<file path="config.mk">
export PLATFORM = asap7
export DESIGN_NAME = rtp_hit_collector
export DESIGN_NICKNAME = d
export VERILOG_FILES = /design/src/rtl/rtp_hit_collector.sv
export SDC_FILE = /design/constraint.sdc
export NUM_CORES = 2
export LEC_CHECK = 0
export CAP_MARGIN = 20
export CELL_PAD_IN_SITES_DETAIL_PLACEMENT = 0
export CELL_PAD_IN_SITES_GLOBAL_PLACEMENT = 1
export CORE_ASPECT_RATIO = 0.5
export CORE_UTILIZATION = 45
export CORNER = BC
export DETAILED_ROUTE_END_ITERATION = 10
export DONT_BUFFER_PORTS = 1
export PLACE_DENSITY = 0.7
export SLEW_MARGIN = 20
export SYNTH_ARGS = -nofsm -noshare
export SYNTH_HDL_FRONTEND = slang
export SYNTH_SLANG_ARGS = --single-unit
</file>
<file path="constraint.sdc">
# times in ps, capacitances in fF
create_clock -name clock -period 490 [get_ports clock]
set_input_delay 24.5 -clock clock [delete_from_list [all_inputs] [get_ports clock]]
set_output_delay 24.5 -clock clock [all_outputs]
set_load 0.5 [all_outputs]
</file>
<file path="src/rtl/rtp_hit_collector.sv">
// ============================================================================
// Module   : rtp_hit_collector
// Brief    : Collects RTP hit results into a FIFO and streams them to the host.
// Revision : 1.0
// ============================================================================
`default_nettype none

module rtp_hit_collector #(
    parameter int DEPTH     = 16,
    parameter int DATA_W    = 32,
    parameter int RAY_CNT_W = 16
) (
    input  logic                  clock,
    input  logic                  reset,
    input  logic                  start,
    input  logic [RAY_CNT_W-1:0]  num_rays,
    input  logic                  io_rtp_finish,
    input  logic [DATA_W-1:0]     io_ray_id_triangle,
    input  logic [DATA_W-1:0]     io_hitIndex,
    input  logic [DATA_W-1:0]     io_hitT,
    output logic                  out_valid,
    input  logic                  out_ready,
    output logic [3*DATA_W-1:0]   out_data,
    output logic                  out_miss,
    output logic                  busy,
    output logic                  done,
    output logic                  overflow,
    output logic [RAY_CNT_W-1:0]  rx_count
);

    localparam int                AW      = $clog2(DEPTH);
    localparam logic [DATA_W-1:0] POS_INF = DATA_W'(32'h7F80_0000);

    typedef enum logic [1:0] {
        IDLE    = 2'd0,
        COLLECT = 2'd1,
        DRAIN   = 2'd2,
        DONE    = 2'd3
    } state_t;

    state_t                 state;
    state_t                 state_nxt;
    logic [RAY_CNT_W-1:0]   num_rays_q;
    logic [3*DATA_W-1:0]    mem [DEPTH];
    logic [AW:0]            wr_ptr;
    logic [AW:0]            rd_ptr;
    logic [AW:0]            wr_nxt;
    logic [AW:0]            rd_nxt;
    logic [3*DATA_W-1:0]    in_data;
    logic [3*DATA_W-1:0]    head_nxt;
    logic                   accept;
    logic                   full;
    logic                   pop;
    logic                   push;
    logic                   start_ok;

    assign in_data  = {io_ray_id_triangle, io_hitIndex, io_hitT};
    assign accept   = io_rtp_finish && (state == COLLECT);
    assign start_ok = start && ((state == IDLE) || (state == DONE));
    assign full     = (wr_ptr[AW] != rd_ptr[AW]) && (wr_ptr[AW-1:0] == rd_ptr[AW-1:0]);
    assign pop      = out_valid && out_ready;
    assign push     = accept && (!full || pop);
    assign wr_nxt   = wr_ptr + (AW+1)'(push);
    assign rd_nxt   = rd_ptr + (AW+1)'(pop);

    // Output register mirrors the FIFO head; a push into an empty slot bypasses memory.
    assign head_nxt = (push && (rd_nxt[AW-1:0] == wr_ptr[AW-1:0])) ? in_data
                                                                   : mem[rd_nxt[AW-1:0]];

    always_ff @(posedge clock) begin
        if (push) begin
            mem[wr_ptr[AW-1:0]] <= in_data;
        end
    end

    always_ff @(posedge clock) begin
        if (reset) begin
            state      <= IDLE;
            wr_ptr     <= '0;
            rd_ptr     <= '0;
            out_valid  <= 1'b0;
            out_data   <= '0;
            out_miss   <= 1'b0;
            overflow   <= 1'b0;
            rx_count   <= '0;
            num_rays_q <= '0;
        end else begin
            state     <= state_nxt;
            wr_ptr    <= wr_nxt;
            rd_ptr    <= rd_nxt;
            out_valid <= (wr_nxt != rd_nxt);
            if (wr_nxt != rd_nxt) begin
                out_data <= head_nxt;
                out_miss <= (head_nxt[DATA_W-1:0] == POS_INF);
            end
            if (start_ok) begin
                rx_count   <= '0;
                overflow   <= 1'b0;
                num_rays_q <= num_rays;
            end else if (accept) begin
                rx_count <= rx_count + 1'b1;
                if (full && !pop) begin
                    overflow <= 1'b1;
                end
            end
        end
    end

    always_comb begin
        state_nxt = state;
        case (state)
            IDLE, DONE: begin
                if (start) begin
                    state_nxt = (num_rays == '0) ? DONE : COLLECT;
                end
            end
            COLLECT: begin
                if ((rx_count + RAY_CNT_W'(io_rtp_finish)) == num_rays_q) begin
                    state_nxt = DRAIN;
                end
            end
            DRAIN: begin
                if (!out_valid) begin
                    state_nxt = DONE;
                end
            end
            default: state_nxt = IDLE;
        endcase
    end

    assign busy = (state == COLLECT) || (state == DRAIN);
    assign done = (state == DONE);

endmodule

`default_nettype wire

</file>
<file path="asap7_excerpts/config.mk">
# Excerpt of asap7/config.mk
# The design's config.mk overrides what is set with ?=.
export DONT_USE_CELLS          = *x1p*_ASAP7* *xp*_ASAP7*
export DONT_USE_CELLS          += SDF* ICG*
export IO_PLACER_H             ?= M4
export IO_PLACER_V             ?= M5
export MIN_ROUTING_LAYER       ?= M2
export MIN_CLK_ROUTING_LAYER   ?= M4
export MAX_ROUTING_LAYER       ?= M7
</file>
<file path="asap7_excerpts/tech.lef">
# Excerpt of asap7/lef/asap7_tech_1x_201209.lef
LAYER M2
  TYPE ROUTING ;
  DIRECTION HORIZONTAL ;
  WIDTH 0.018 ;
  PITCH 0.045 0.036 ;
END M2
LAYER M3
  TYPE ROUTING ;
  DIRECTION VERTICAL ;
  PITCH 0.036 ;
  WIDTH 0.018 ;
END M3
LAYER M4
  TYPE ROUTING ;
  DIRECTION HORIZONTAL ;
  PITCH 0.048 ;
  WIDTH 0.024 ;
END M4
LAYER M5
  TYPE ROUTING ;
  DIRECTION VERTICAL ;
  PITCH 0.048 ;
  WIDTH 0.024 ;
END M5
LAYER M6
  TYPE ROUTING ;
  DIRECTION HORIZONTAL ;
  PITCH 0.064 ;
  WIDTH 0.032 ;
END M6
LAYER M7
  TYPE ROUTING ;
  DIRECTION VERTICAL ;
  PITCH 0.064 ;
  WIDTH 0.032 ;
  TYPE ROUTING ;
  DIRECTION VERTICAL ;
END M7
# Excerpt of asap7/lef/asap7sc7p5t_28_R_1x_220121a.lef
SITE asap7sc7p5t
  CLASS CORE ;
  SIZE 0.054 BY 0.270 ;
END asap7sc7p5t
</file>
<file path="asap7_excerpts/setRC.tcl">
# Excerpt of asap7/setRC.tcl
# Resistance in kohm and capacitance in fF, per um of wire. Final timing uses extracted values instead.
set_layer_rc -layer M2 -resistance 4.62311E-02 -capacitance 1.84542E-01
set_layer_rc -layer M3 -resistance 3.63251E-02 -capacitance 1.53955E-01
set_layer_rc -layer M4 -resistance 2.03083E-02 -capacitance 1.89434E-01
set_layer_rc -layer M5 -resistance 1.93005E-02 -capacitance 1.71593E-01
set_layer_rc -layer M6 -resistance 1.18619E-02 -capacitance 1.76146E-01
set_layer_rc -layer M7 -resistance 1.25311E-02 -capacitance 1.47030E-01
set_wire_rc -signal -resistance 3.23151E-02 -capacitance 1.73323E-01
set_wire_rc -clock -resistance 5.13971E-02 -capacitance 1.44549E-01
</file>
<file path="asap7_excerpts/cells.lib">
/* An excerpt, not the whole library; the values are those that the flow read. Cells: for some kinds
   of gate, the type with the most instances after synthesis. Some cells of the worst setup path
   after synthesis are included. Some of that path's arcs have their delay table, in full. Where
   several tables fit an arc's edges, the slowest sets its delay; tables that set no delay on this
   path are left out. Units and nominal conditions, the same in each file, are given once. Other
   cells, attributes and tables are omitted. */
/* asap7/lib/NLDM/asap7sc7p5t_AO_RVT_FF_nldm_211120.lib.gz */
library (asap7sc7p5t_AO_RVT_FF_nldm_211120) {
  delay_model : table_lookup;
  capacitive_load_unit (1,ff);
  leakage_power_unit : "1pW";
  time_unit : "1ps";
  voltage_unit : "1V";
  nom_temperature : 0;
  nom_voltage : 0.77;
  operating_conditions (PVT_0P77V_0C) {
    process : 1;
    temperature : 0;
    voltage : 0.77;
  }
  lu_table_template (delay_template_7x7_x1) {
    variable_1 : input_net_transition;
    variable_2 : total_output_net_capacitance;
  }
  cell (AO21x1_ASAP7_75t_R) {
    area : 0.08748;
    leakage_power () {
      value : 82.0151;
    }
    pin (Y) {
      direction : output;
      function : "(A1 * A2) + (B)";
    }
    pin (A1) {
      direction : input;
      capacitance : 0.620008;
      rise_capacitance : 0.620008;
      fall_capacitance : 0.611597;
    }
    pin (A2) {
      direction : input;
      capacitance : 0.634173;
      rise_capacitance : 0.634173;
      fall_capacitance : 0.634001;
    }
    pin (B) {
      direction : input;
      capacitance : 0.634463;
      rise_capacitance : 0.626818;
      fall_capacitance : 0.634463;
    }
  }
  cell (AOI211x1_ASAP7_75t_R) {
    area : 0.17496;
    pin (Y) {
      direction : output;
      function : "(!A1 * !B * !C) + (!A2 * !B * !C)";
      timing () {
        related_pin : "B";
        timing_sense : negative_unate;
        timing_type : combinational;
        when : "(!A1 * A2 * !C)";
        cell_fall (delay_template_7x7_x1) {
          index_1 ("5, 10, 20, 40, 80, 160, 320");
          index_2 ("0.72, 1.44, 2.88, 5.76, 11.52, 23.04, 46.08");
          values ( \
            "6.54906, 8.30871, 11.7355, 18.4501, 31.783, 58.3779, 111.588", \
            "8.09396, 9.86091, 13.2801, 20.0345, 33.3394, 59.9182, 113.104", \
            "10.3934, 12.6352, 16.5034, 23.271, 36.5158, 63.0766, 116.215", \
            "13.4433, 16.4471, 21.5133, 29.5156, 42.9439, 69.6797, 122.5", \
            "17.4482, 21.3689, 28.0489, 38.6546, 55.3513, 82.5671, 135.028", \
            "22.7237, 27.8871, 36.6245, 50.7423, 72.9747, 107.189, 161.447", \
            "29.3628, 36.3267, 47.6837, 66.4845, 95.2212, 140.809, 210.362" \
          );
        }
      }
    }
    pin (A1) {
      direction : input;
      capacitance : 0.91577;
      rise_capacitance : 0.9071;
      fall_capacitance : 0.91577;
    }
    pin (A2) {
      direction : input;
      capacitance : 0.997;
      rise_capacitance : 0.981187;
      fall_capacitance : 0.997;
    }
    pin (B) {
      direction : input;
      capacitance : 0.975073;
      rise_capacitance : 0.958762;
      fall_capacitance : 0.975073;
    }
    pin (C) {
      direction : input;
      capacitance : 1.05968;
      rise_capacitance : 1.05968;
      fall_capacitance : 1.05803;
    }
  }
}
/* asap7/lib/NLDM/asap7sc7p5t_INVBUF_RVT_FF_nldm_220122.lib.gz */
library (asap7sc7p5t_INVBUF_RVT_FF_nldm_211120) {
  lu_table_template (delay_template_7x7_x1) {
    variable_1 : input_net_transition;
    variable_2 : total_output_net_capacitance;
  }
  cell (BUFx2_ASAP7_75t_R) {
    area : 0.0729;
    leakage_power () {
      value : 86.9786;
    }
    pin (Y) {
      direction : output;
      function : "A";
      timing () {
        related_pin : "A";
        timing_sense : positive_unate;
        timing_type : combinational;
        cell_rise (delay_template_7x7_x1) {
          index_1 ("5, 10, 20, 40, 80, 160, 320");
          index_2 ("1.44, 2.88, 5.76, 11.52, 23.04, 46.08, 92.16");
          values ( \
            "12.833, 15.1458, 19.2469, 27.0069, 42.2618, 72.6543, 133.354", \
            "14.375, 16.6819, 20.7855, 28.5441, 43.7948, 74.1835, 134.892", \
            "17.1077, 19.4002, 23.4934, 31.2509, 46.5124, 76.8973, 137.61", \
            "20.8177, 23.184, 27.2907, 35.1222, 50.3904, 80.7705, 141.482", \
            "25.6039, 28.1015, 32.3042, 40.0777, 55.4388, 85.8452, 146.558", \
            "31.6728, 34.398, 38.8072, 46.5747, 61.8341, 92.0182, 152.527", \
            "38.4882, 41.6179, 46.4592, 54.3858, 69.8277, 100.137, 160.306" \
          );
        }
      }
    }
    pin (A) {
      direction : input;
      capacitance : 0.577042;
      rise_capacitance : 0.577042;
      fall_capacitance : 0.576706;
    }
  }
}
/* asap7/lib/NLDM/asap7sc7p5t_SIMPLE_RVT_FF_nldm_211120.lib.gz */
library (asap7sc7p5t_SIMPLE_RVT_FF_nldm_250407) {
  cell (AND3x1_ASAP7_75t_R) {
    area : 0.08748;
    cell_leakage_power : 64.4823;
    leakage_power () {
      value : 64.4823;
    }
    pin (Y) {
      direction : output;
      function : "(A * B * C)";
    }
    pin (A) {
      direction : input;
      capacitance : 0.653322;
      rise_capacitance : 0.652422;
      fall_capacitance : 0.653322;
    }
    pin (B) {
      direction : input;
      capacitance : 0.612447;
      rise_capacitance : 0.612447;
      fall_capacitance : 0.601276;
    }
    pin (C) {
      direction : input;
      capacitance : 0.645417;
      rise_capacitance : 0.645417;
      fall_capacitance : 0.633478;
    }
  }
  cell (NOR2x1_ASAP7_75t_R) {
    area : 0.08748;
    cell_leakage_power : 45.8729;
    leakage_power () {
      value : 45.8729;
    }
    pin (Y) {
      direction : output;
      function : "(!A * !B)";
    }
    pin (A) {
      direction : input;
      capacitance : 1.08944;
      rise_capacitance : 1.05275;
      fall_capacitance : 1.08944;
    }
    pin (B) {
      direction : input;
      capacitance : 1.10419;
      rise_capacitance : 1.10419;
      fall_capacitance : 1.10223;
    }
  }
}
/* asap7/lib/NLDM/asap7sc7p5t_SEQ_RVT_FF_nldm_220123.lib */
library (asap7sc7p5t_SEQ_RVT_FF_nldm_220123) {
  cell (DFFHQNx1_ASAP7_75t_R) {
    area : 0.2916;
    leakage_power () {
      value : 150.698;
    }
    pin (QN) {
      direction : output;
      function : "IQN";
    }
    pin (CLK) {
      direction : input;
      capacitance : 0.52201;
      rise_capacitance : 0.517449;
      fall_capacitance : 0.52201;
    }
    pin (D) {
      direction : input;
      capacitance : 0.62135;
      rise_capacitance : 0.62135;
      fall_capacitance : 0.619256;
    }
    ff (IQN,IQNN) {
      clocked_on : "CLK";
      next_state : "!D";
    }
  }
}
</file>
---- Word level (Yosys, flattened, before mapping) ----
Memory sizes are Yosys's and may differ from the RTL's.
Cells that the tools add are included.
W data, S select, Z words.
word-level totals
  register bits ........................... 143
  latch bits .............................. 0
  bits in writable memories ............... 1536
  ROM bits ................................ 0
  bits of input ports ..................... 117
  logic and storage cells ................. 52
  memories ................................ 1
cells by class
  add/subtract/negate cells ............... 4
  multiply operators ...................... 0
  div/mod/pow operators ................... 0
  magnitude comparators ................... 0
  equal/unequal tests ..................... 12
  shift-type cells ........................ 0
  multiplexer cells ....................... 8
  bitwise gates (word level) .............. 0
  reductions and logical operators ........ 18
memory list
  memory  depth  width  rd ports  clocked after Yosys merged registers in  write ports  RTL line  RTL
  mem     16     96     1         0                                        1            44        logic [3*DATA_W-1:0] mem [DEPTH];
operators with widths
  operator                 number
  $mux W96                 1
  $eq A32 B31 Y1 const B   1
  $add A16 B1 Y16          1
  $add A16 B1 Y16 const B  1
  $eq A16 B16 Y1           1
  $logic_not A16 Y1        1
  $add A5 B1 Y5            2
  $eq A4 B4 Y1             2
  $mux W2                  4
  $logic_and A1 B1 Y1      7
  $pmux W2 S3              1
  $ne A5 B5 Y1             1
  $eq A2 B2 Y1 const B     2
  $ne A2 B2 Y1 const B     2
  $reduce_or A2 Y1         2
  $logic_or A1 B1 Y1       3
  $reduce_and A3 Y1        1
  $eq A2 B1 Y1 const B     1
  $logic_not A1 Y1         2
  $logic_not A2 Y1         1
  $mux W1                  2
  $ne A2 B1 Y1 const B     1
  $reduce_and A2 Y1        1
  $ne A1 B1 Y1             1

---- Logic depth before layout (Yosys ltp) ----
  word-level depth ........................ 8
  depth in mapped cells ................... 15
  depth with buffers taken out ............ 10

---- Worst setup path after synthesis ----
OpenSTA, ideal clock, no wires.
  path type ............................... register to register
  from .................................... register out_valid
  to ...................................... register out_miss
  setup time .............................. 15.3 ps
  arrival ................................. 315.6 ps
  data required time ...................... 474.7 ps
  path slack .............................. 159.1 ps
  stages on the path, launching flop included .. 14
  buffers on the path ..................... 3
  clock period less this slack ............ 330.9 ps
  cell sequence ........................... DFFHQNx1 -> NOR2x2 -> NAND2x2 -> BUFx3 -> BUFx3 -> BUFx2 -> AND3x1 -> AOI211x1 -> OA33x2 -> AO21x1 -> OAI21x1 -> AND5x1 -> AND5x1 -> AO32x2
on the way
  cells in the longest elaborated chain, start to end .. 6
  elaborated cells between the ends (all ways) .. 11
RTL lines
  element                                                                  RTL line  RTL
  from (decl)                                                              21        output logic out_valid,
  from (signal assigned)                                                   91        out_valid <= (wr_nxt != rd_nxt);
  $logic_and A1 B1 Y1 (*)                                                  61        assign pop = out_valid && out_ready;
  parallel branches: the longest is 5 deep, another holds $mem_v2 Z16 W96  n/a
  to (signal assigned)                                                     94        out_miss <= (head_nxt[DATA_W-1:0] == POS_INF);
  to (decl)                                                                24        output logic out_miss,
Mark *: on every way between the ends.
A chain may end at the register's enable or synchronous reset.

---- Worst setup path after layout ----
  from .................................... register out_valid
  to ...................................... register out_data[70]
on the way
  cells in the longest elaborated chain, start to end .. 5
  elaborated cells between the ends (all ways) .. 10
RTL lines
  element                                                                  RTL line  RTL
  $logic_and A1 B1 Y1 (*)                                                  61
  parallel branches: the longest is 4 deep, another holds $mem_v2 Z16 W96  n/a
  to (signal assigned)                                                     93        out_data <= head_nxt;
  to (decl)                                                                23        output logic [3*DATA_W-1:0] out_data,
Marks and branches as above.

---- The excerpt's cells in the synthesized netlist ----
cells by type
  cell type         number  area of all instances (um^2)
  AO21x1            2053    179.596
  DFFHQNx1          1679    489.596
  NOR2x1            1548    135.419
  BUFx2             880     64.152
  AND3x1            611     53.450
  AOI211x1          152     26.594
  other types (38)  1914    196.772
  all cells         8837    1145.580

---- Cell delays on the worst setup path before layout ----
OpenSTA, ideal clock, no wires.
launch
  path type ............................... register to register
  launch clock arrival .................... 0.0 ps
arcs
  cell type  timing arc  transitions   input transition (ps)  fanout  load (fF)  cell delay (ps)
  DFFHQNx1   CLK to QN   rise to rise  0.0                    5       5.11       48.0
  NOR2x2     A to Y      rise to fall  38.3                   10      8.87       25.8
  NAND2x2    B to Y      fall to rise  32.1                   3       3.37       16.4
  BUFx3      A to Y      rise to rise  18.9                   10      6.43       20.7
  BUFx3      A to Y      rise to rise  16.1                   10      6.09       19.6
  BUFx2      A to Y      rise to rise  15.4                   10      6.15       22.8
  AND3x1     B to Y      rise to rise  21.2                   1       0.96       20.6
  AOI211x1   B to Y      rise to fall  10.7                   1       0.55       7.8
  OA33x2     A2 to Y     fall to fall  18.0                   1       0.61       30.2
  AO21x1     A1 to Y     fall to fall  9.8                    1       1.38       17.7
  OAI21x1    B to Y      fall to rise  10.3                   2       1.60       7.4
  AND5x1     D to Y      rise to rise  17.2                   1       0.52       30.1
  AND5x1     C to Y      rise to rise  11.4                   1       0.44       28.4
  AO32x2     B2 to Y     rise to rise  10.8                   1       0.62       20.1
at the end point
  arrival ................................. 315.6 ps
  data required time ...................... 474.7 ps
  path slack .............................. 159.1 ps

==> flow_summary.ini <==
[layout]
drive_gt1_frac = 0.263
syn_to_final_growth_pct = 7.43
antennaDiodeCount = 0
layout_commonest_cell = AO21x1
nets = 9271
layout_common_cells = 2051 x AO21x1, 1679 x DFFHQNx1, 1548 x NOR2x1, 888 x BUFx2, 604 x AND3x1
final_core_util = 0.488
fill_cells = 12800

[critical_path]
r2r_cells = 13
critPathTopFamily = compound AO/OA/AOI/OAI gates
path_buf_inv = 4
r2r_setup_slack_ps = 11
critPathSlowestCell = BUFx3
worst-setup-path-type = reg -> reg
end_kind = register
worstPathArrival_ps = 552
rr_endpoint = out_data[70]
r2r_start = out_valid
crit_required_ps = 563
cp-start-kind = register
crit_chain = BUFx3, INVx2, AO21x2, NAND2x2, BUFx6f, BUFx3, AO21x1, OR2x2, OA211x2, AO21x1, OA211x2, AOI211x1, OA21x2
worst-path-max-fanout = 79
cpPeakStageDelay_ps = 49

[clocking]
clk_pin_slew_ps = 16
cts_tree = done
clock_sinks = 1679
hold_buffers = 878
clock_latency_ps = 94
cts_buffer_depth = 3
post_cts_resized = 0
cts_setup_buffers = 0
h-tree-depth = 3
root_buffer = BUFx16f
cts_buffers = 78

[power_and_ir_drop]
p_per_area_mw_per_mm2 = 11100
share_comb_of_total_power = 0.211
swShare = 0.261
clock_power_share = 0.332
power.leakage_nw = 831
power_switching_mw = 3.58
p_total_mw = 13.7
irDropWorstVdd_v = 0.00469
seqPwrFrac = 0.458
internal_power_mw = 10.1

[synth]
synth-seq-cells = 1679
synth_nets = 8954
synth.avg_cell_area_um2 = 0.130
synthSimpleGateAreaFrac = 0.218
synth_area_mm2 = 0.00115
yosys.area_share.xor_xnor = 0.00686
synth_compound_gate_area_share = 0.279
yosys_warnings = 1
synth_comb_area_leader = compound AO/OA/AOI/OAI gates
ys_types = 44
ys_seq_area_frac = 0.427
synth_cells = 8837
synth_adder_area_share = 0

[grt]
grt_max_degree = 83
gr-usage-m3 = 0.249
grt_overflow_total = 0
grt_pass1_vias = 71800
use_m4 = 0.0218
grt_pass1_wl_mm = 43.9
globalRoutem2Util = 0.329
top_usage_layer = M2
track_usage = 0.126

[sta]
clock_skew_ps = 18.6
rsz0062_at_grt = false
slew_headroom = 0.232
tightestPinTransition_ps = 246
max_freq_mhz = 2090
fin_tns_setup_ps = 0
setup_viol = 0
hold_viol_final = 0
period_needed_ps = 479
period_share = 0.977
slew_viol_final = 0

[floorplan]
core_mm2 = 0.00252
die_x_um = 73.4
die_area_mm2 = 0.00276
die_h_um = 37.7
rows = 131
initial_core_util = 0.454
pin_count = 234

[drt]
drtAntennaViolNets = 0
vias = 82700
via_per_inst = 8.61
firstDrtPassIters = 5
remaining_drc_errors = 0
wl_per_cell_um = 3.16
drt_iter0_markers = 2338
drt_wl_total_mm = 30.4

[hold_path]
hold_depth = 5
min_from = io_hitT[1]
hold_path.class = in -> reg
whs_endpoint = mem[10][1]

[place]
dp_hpwl_mm = 17.2
place.gp.congestion = 0.559
port_buffers = 0

[status]
status = finished, final reports clean

[job]
cap_violations = 0
-- flip-flops by register name (all words and copies together), names as in the netlist, 2 cells and up --
register	cells
mem	1536
state	2
wr_ptr	5
rd_ptr	5
out_data	96
num_rays_q	16
rx_count	16
-- power by group through the flow --
stage / clock, mW / combinational (mW) / sequential [mW]
finish: 4.55 / 2.89 / 6.28
CTS: 4.57 / 2.88 / 6.28
floorplan: 0 / 2.37 / 6.44
detailed placement: 0 / 2.62 / 6.47
global route: 4.71 / 3.01 / 6.29
global placement: 0 / 2.61 / 6.47
-- per-layer routing --
layer | vias up | routed length (um)
M7 | - | 0
M4 | 421 | 2720
M2 | 46500 | 13000
M5 | 0 | 502
M3 | 4614 | 14200
M6 | 0 | 0
M1 | 31100 | -
-- worst max-delay path by stage --
stage | from | depth (start not counted) | to | slack (ps)
3_3_place_gp | rd_ptr[0] | 10 | out_data[90] | 48
3_5_place_dp | rd_ptr[0] | 10 | out_data[90] | 48
6_report | out_valid | 13 | out_data[70] | 11
2_1_floorplan | out_valid | 13 | out_miss | 159
4_1_cts | rd_ptr[0] | 10 | out_miss | 49
5_1_grt | out_valid | 13 | out_data[70] | 18
-- logic make-up (layout without fill, tap and decap cells) --
group                  Yosys count  count (layout)
buffers and inverters         1148            1522
flip-flops                    1679            1679
AO/OA/AOI/OAI                 3123            3123
AND/OR/NAND/NOR               2838            2838
XOR/XNOR                        49              49
-- layout make-up --
cell class	count	area [um^2]	area share
Clock buffer	119	43.3	0.0352
Clock inverter	18	2.11	0.00172
Inverter	221	9.74	0.00791
Multi-Input combinational cell	6010	579	0.471
Sequential cell	1679	490	0.398
Tap cell	395	11.5	0.00936
Timing Repair Buffer	1164	95.1	0.0773
-- worst min-delay path, delay by kind of cell --
kind / cells / cell delay [ps]
buffers and inverters: 4 / 65
AOI/OAI and AO/OA: 1 / 21
-- per-stage QoR --
step,setup WS (ps),cells,hold WS [ps],instance area [um^2]
after floorplan,159,8837,19.8,1150
after global placement,47.6,8590,21.3,1120
after detailed placement,48.4,8590,21.3,1120
after CTS,49.5,9605,0.174,1230
after global routing,18.3,9606,9.75,1230
final,11.2,9606,16.4,1230
-- cell usage after synthesis, drive strengths merged --
cell type,instances,share of area
AOI21,4,0.00041
OA22,20,0.0025
XNOR2,36,0.0050
AO22,2,0.00023
OAI21,19,0.0019
INV,221,0.0085
OA33,30,0.0038
AO221,241,0.031
AO211,8,0.0016
XOR2,13,0.0018
AND3,611,0.047
NAND3,1,0.00014
AOI211,152,0.023
AND4,25,0.0022
OAI22,4,0.00051
AO32,1,0.00011
AO33,19,0.0024
OR5,10,0.0010
NAND2,59,0.0048
AND2,318,0.024
NOR3,1,0.00014
BUF,927,0.060
OR2,82,0.0063
OA21,334,0.030
OR3,161,0.012
AO31,2,0.00041
AO21,2053,0.16
AND5,5,0.00051
DFFHQN,1679,0.43
NOR2,1550,0.12
OA31,8,0.0015
OR4,15,0.0013
AOI22,1,0.00013
OA211,225,0.023
Note: power is estimated with default switching activity, not from simulation.
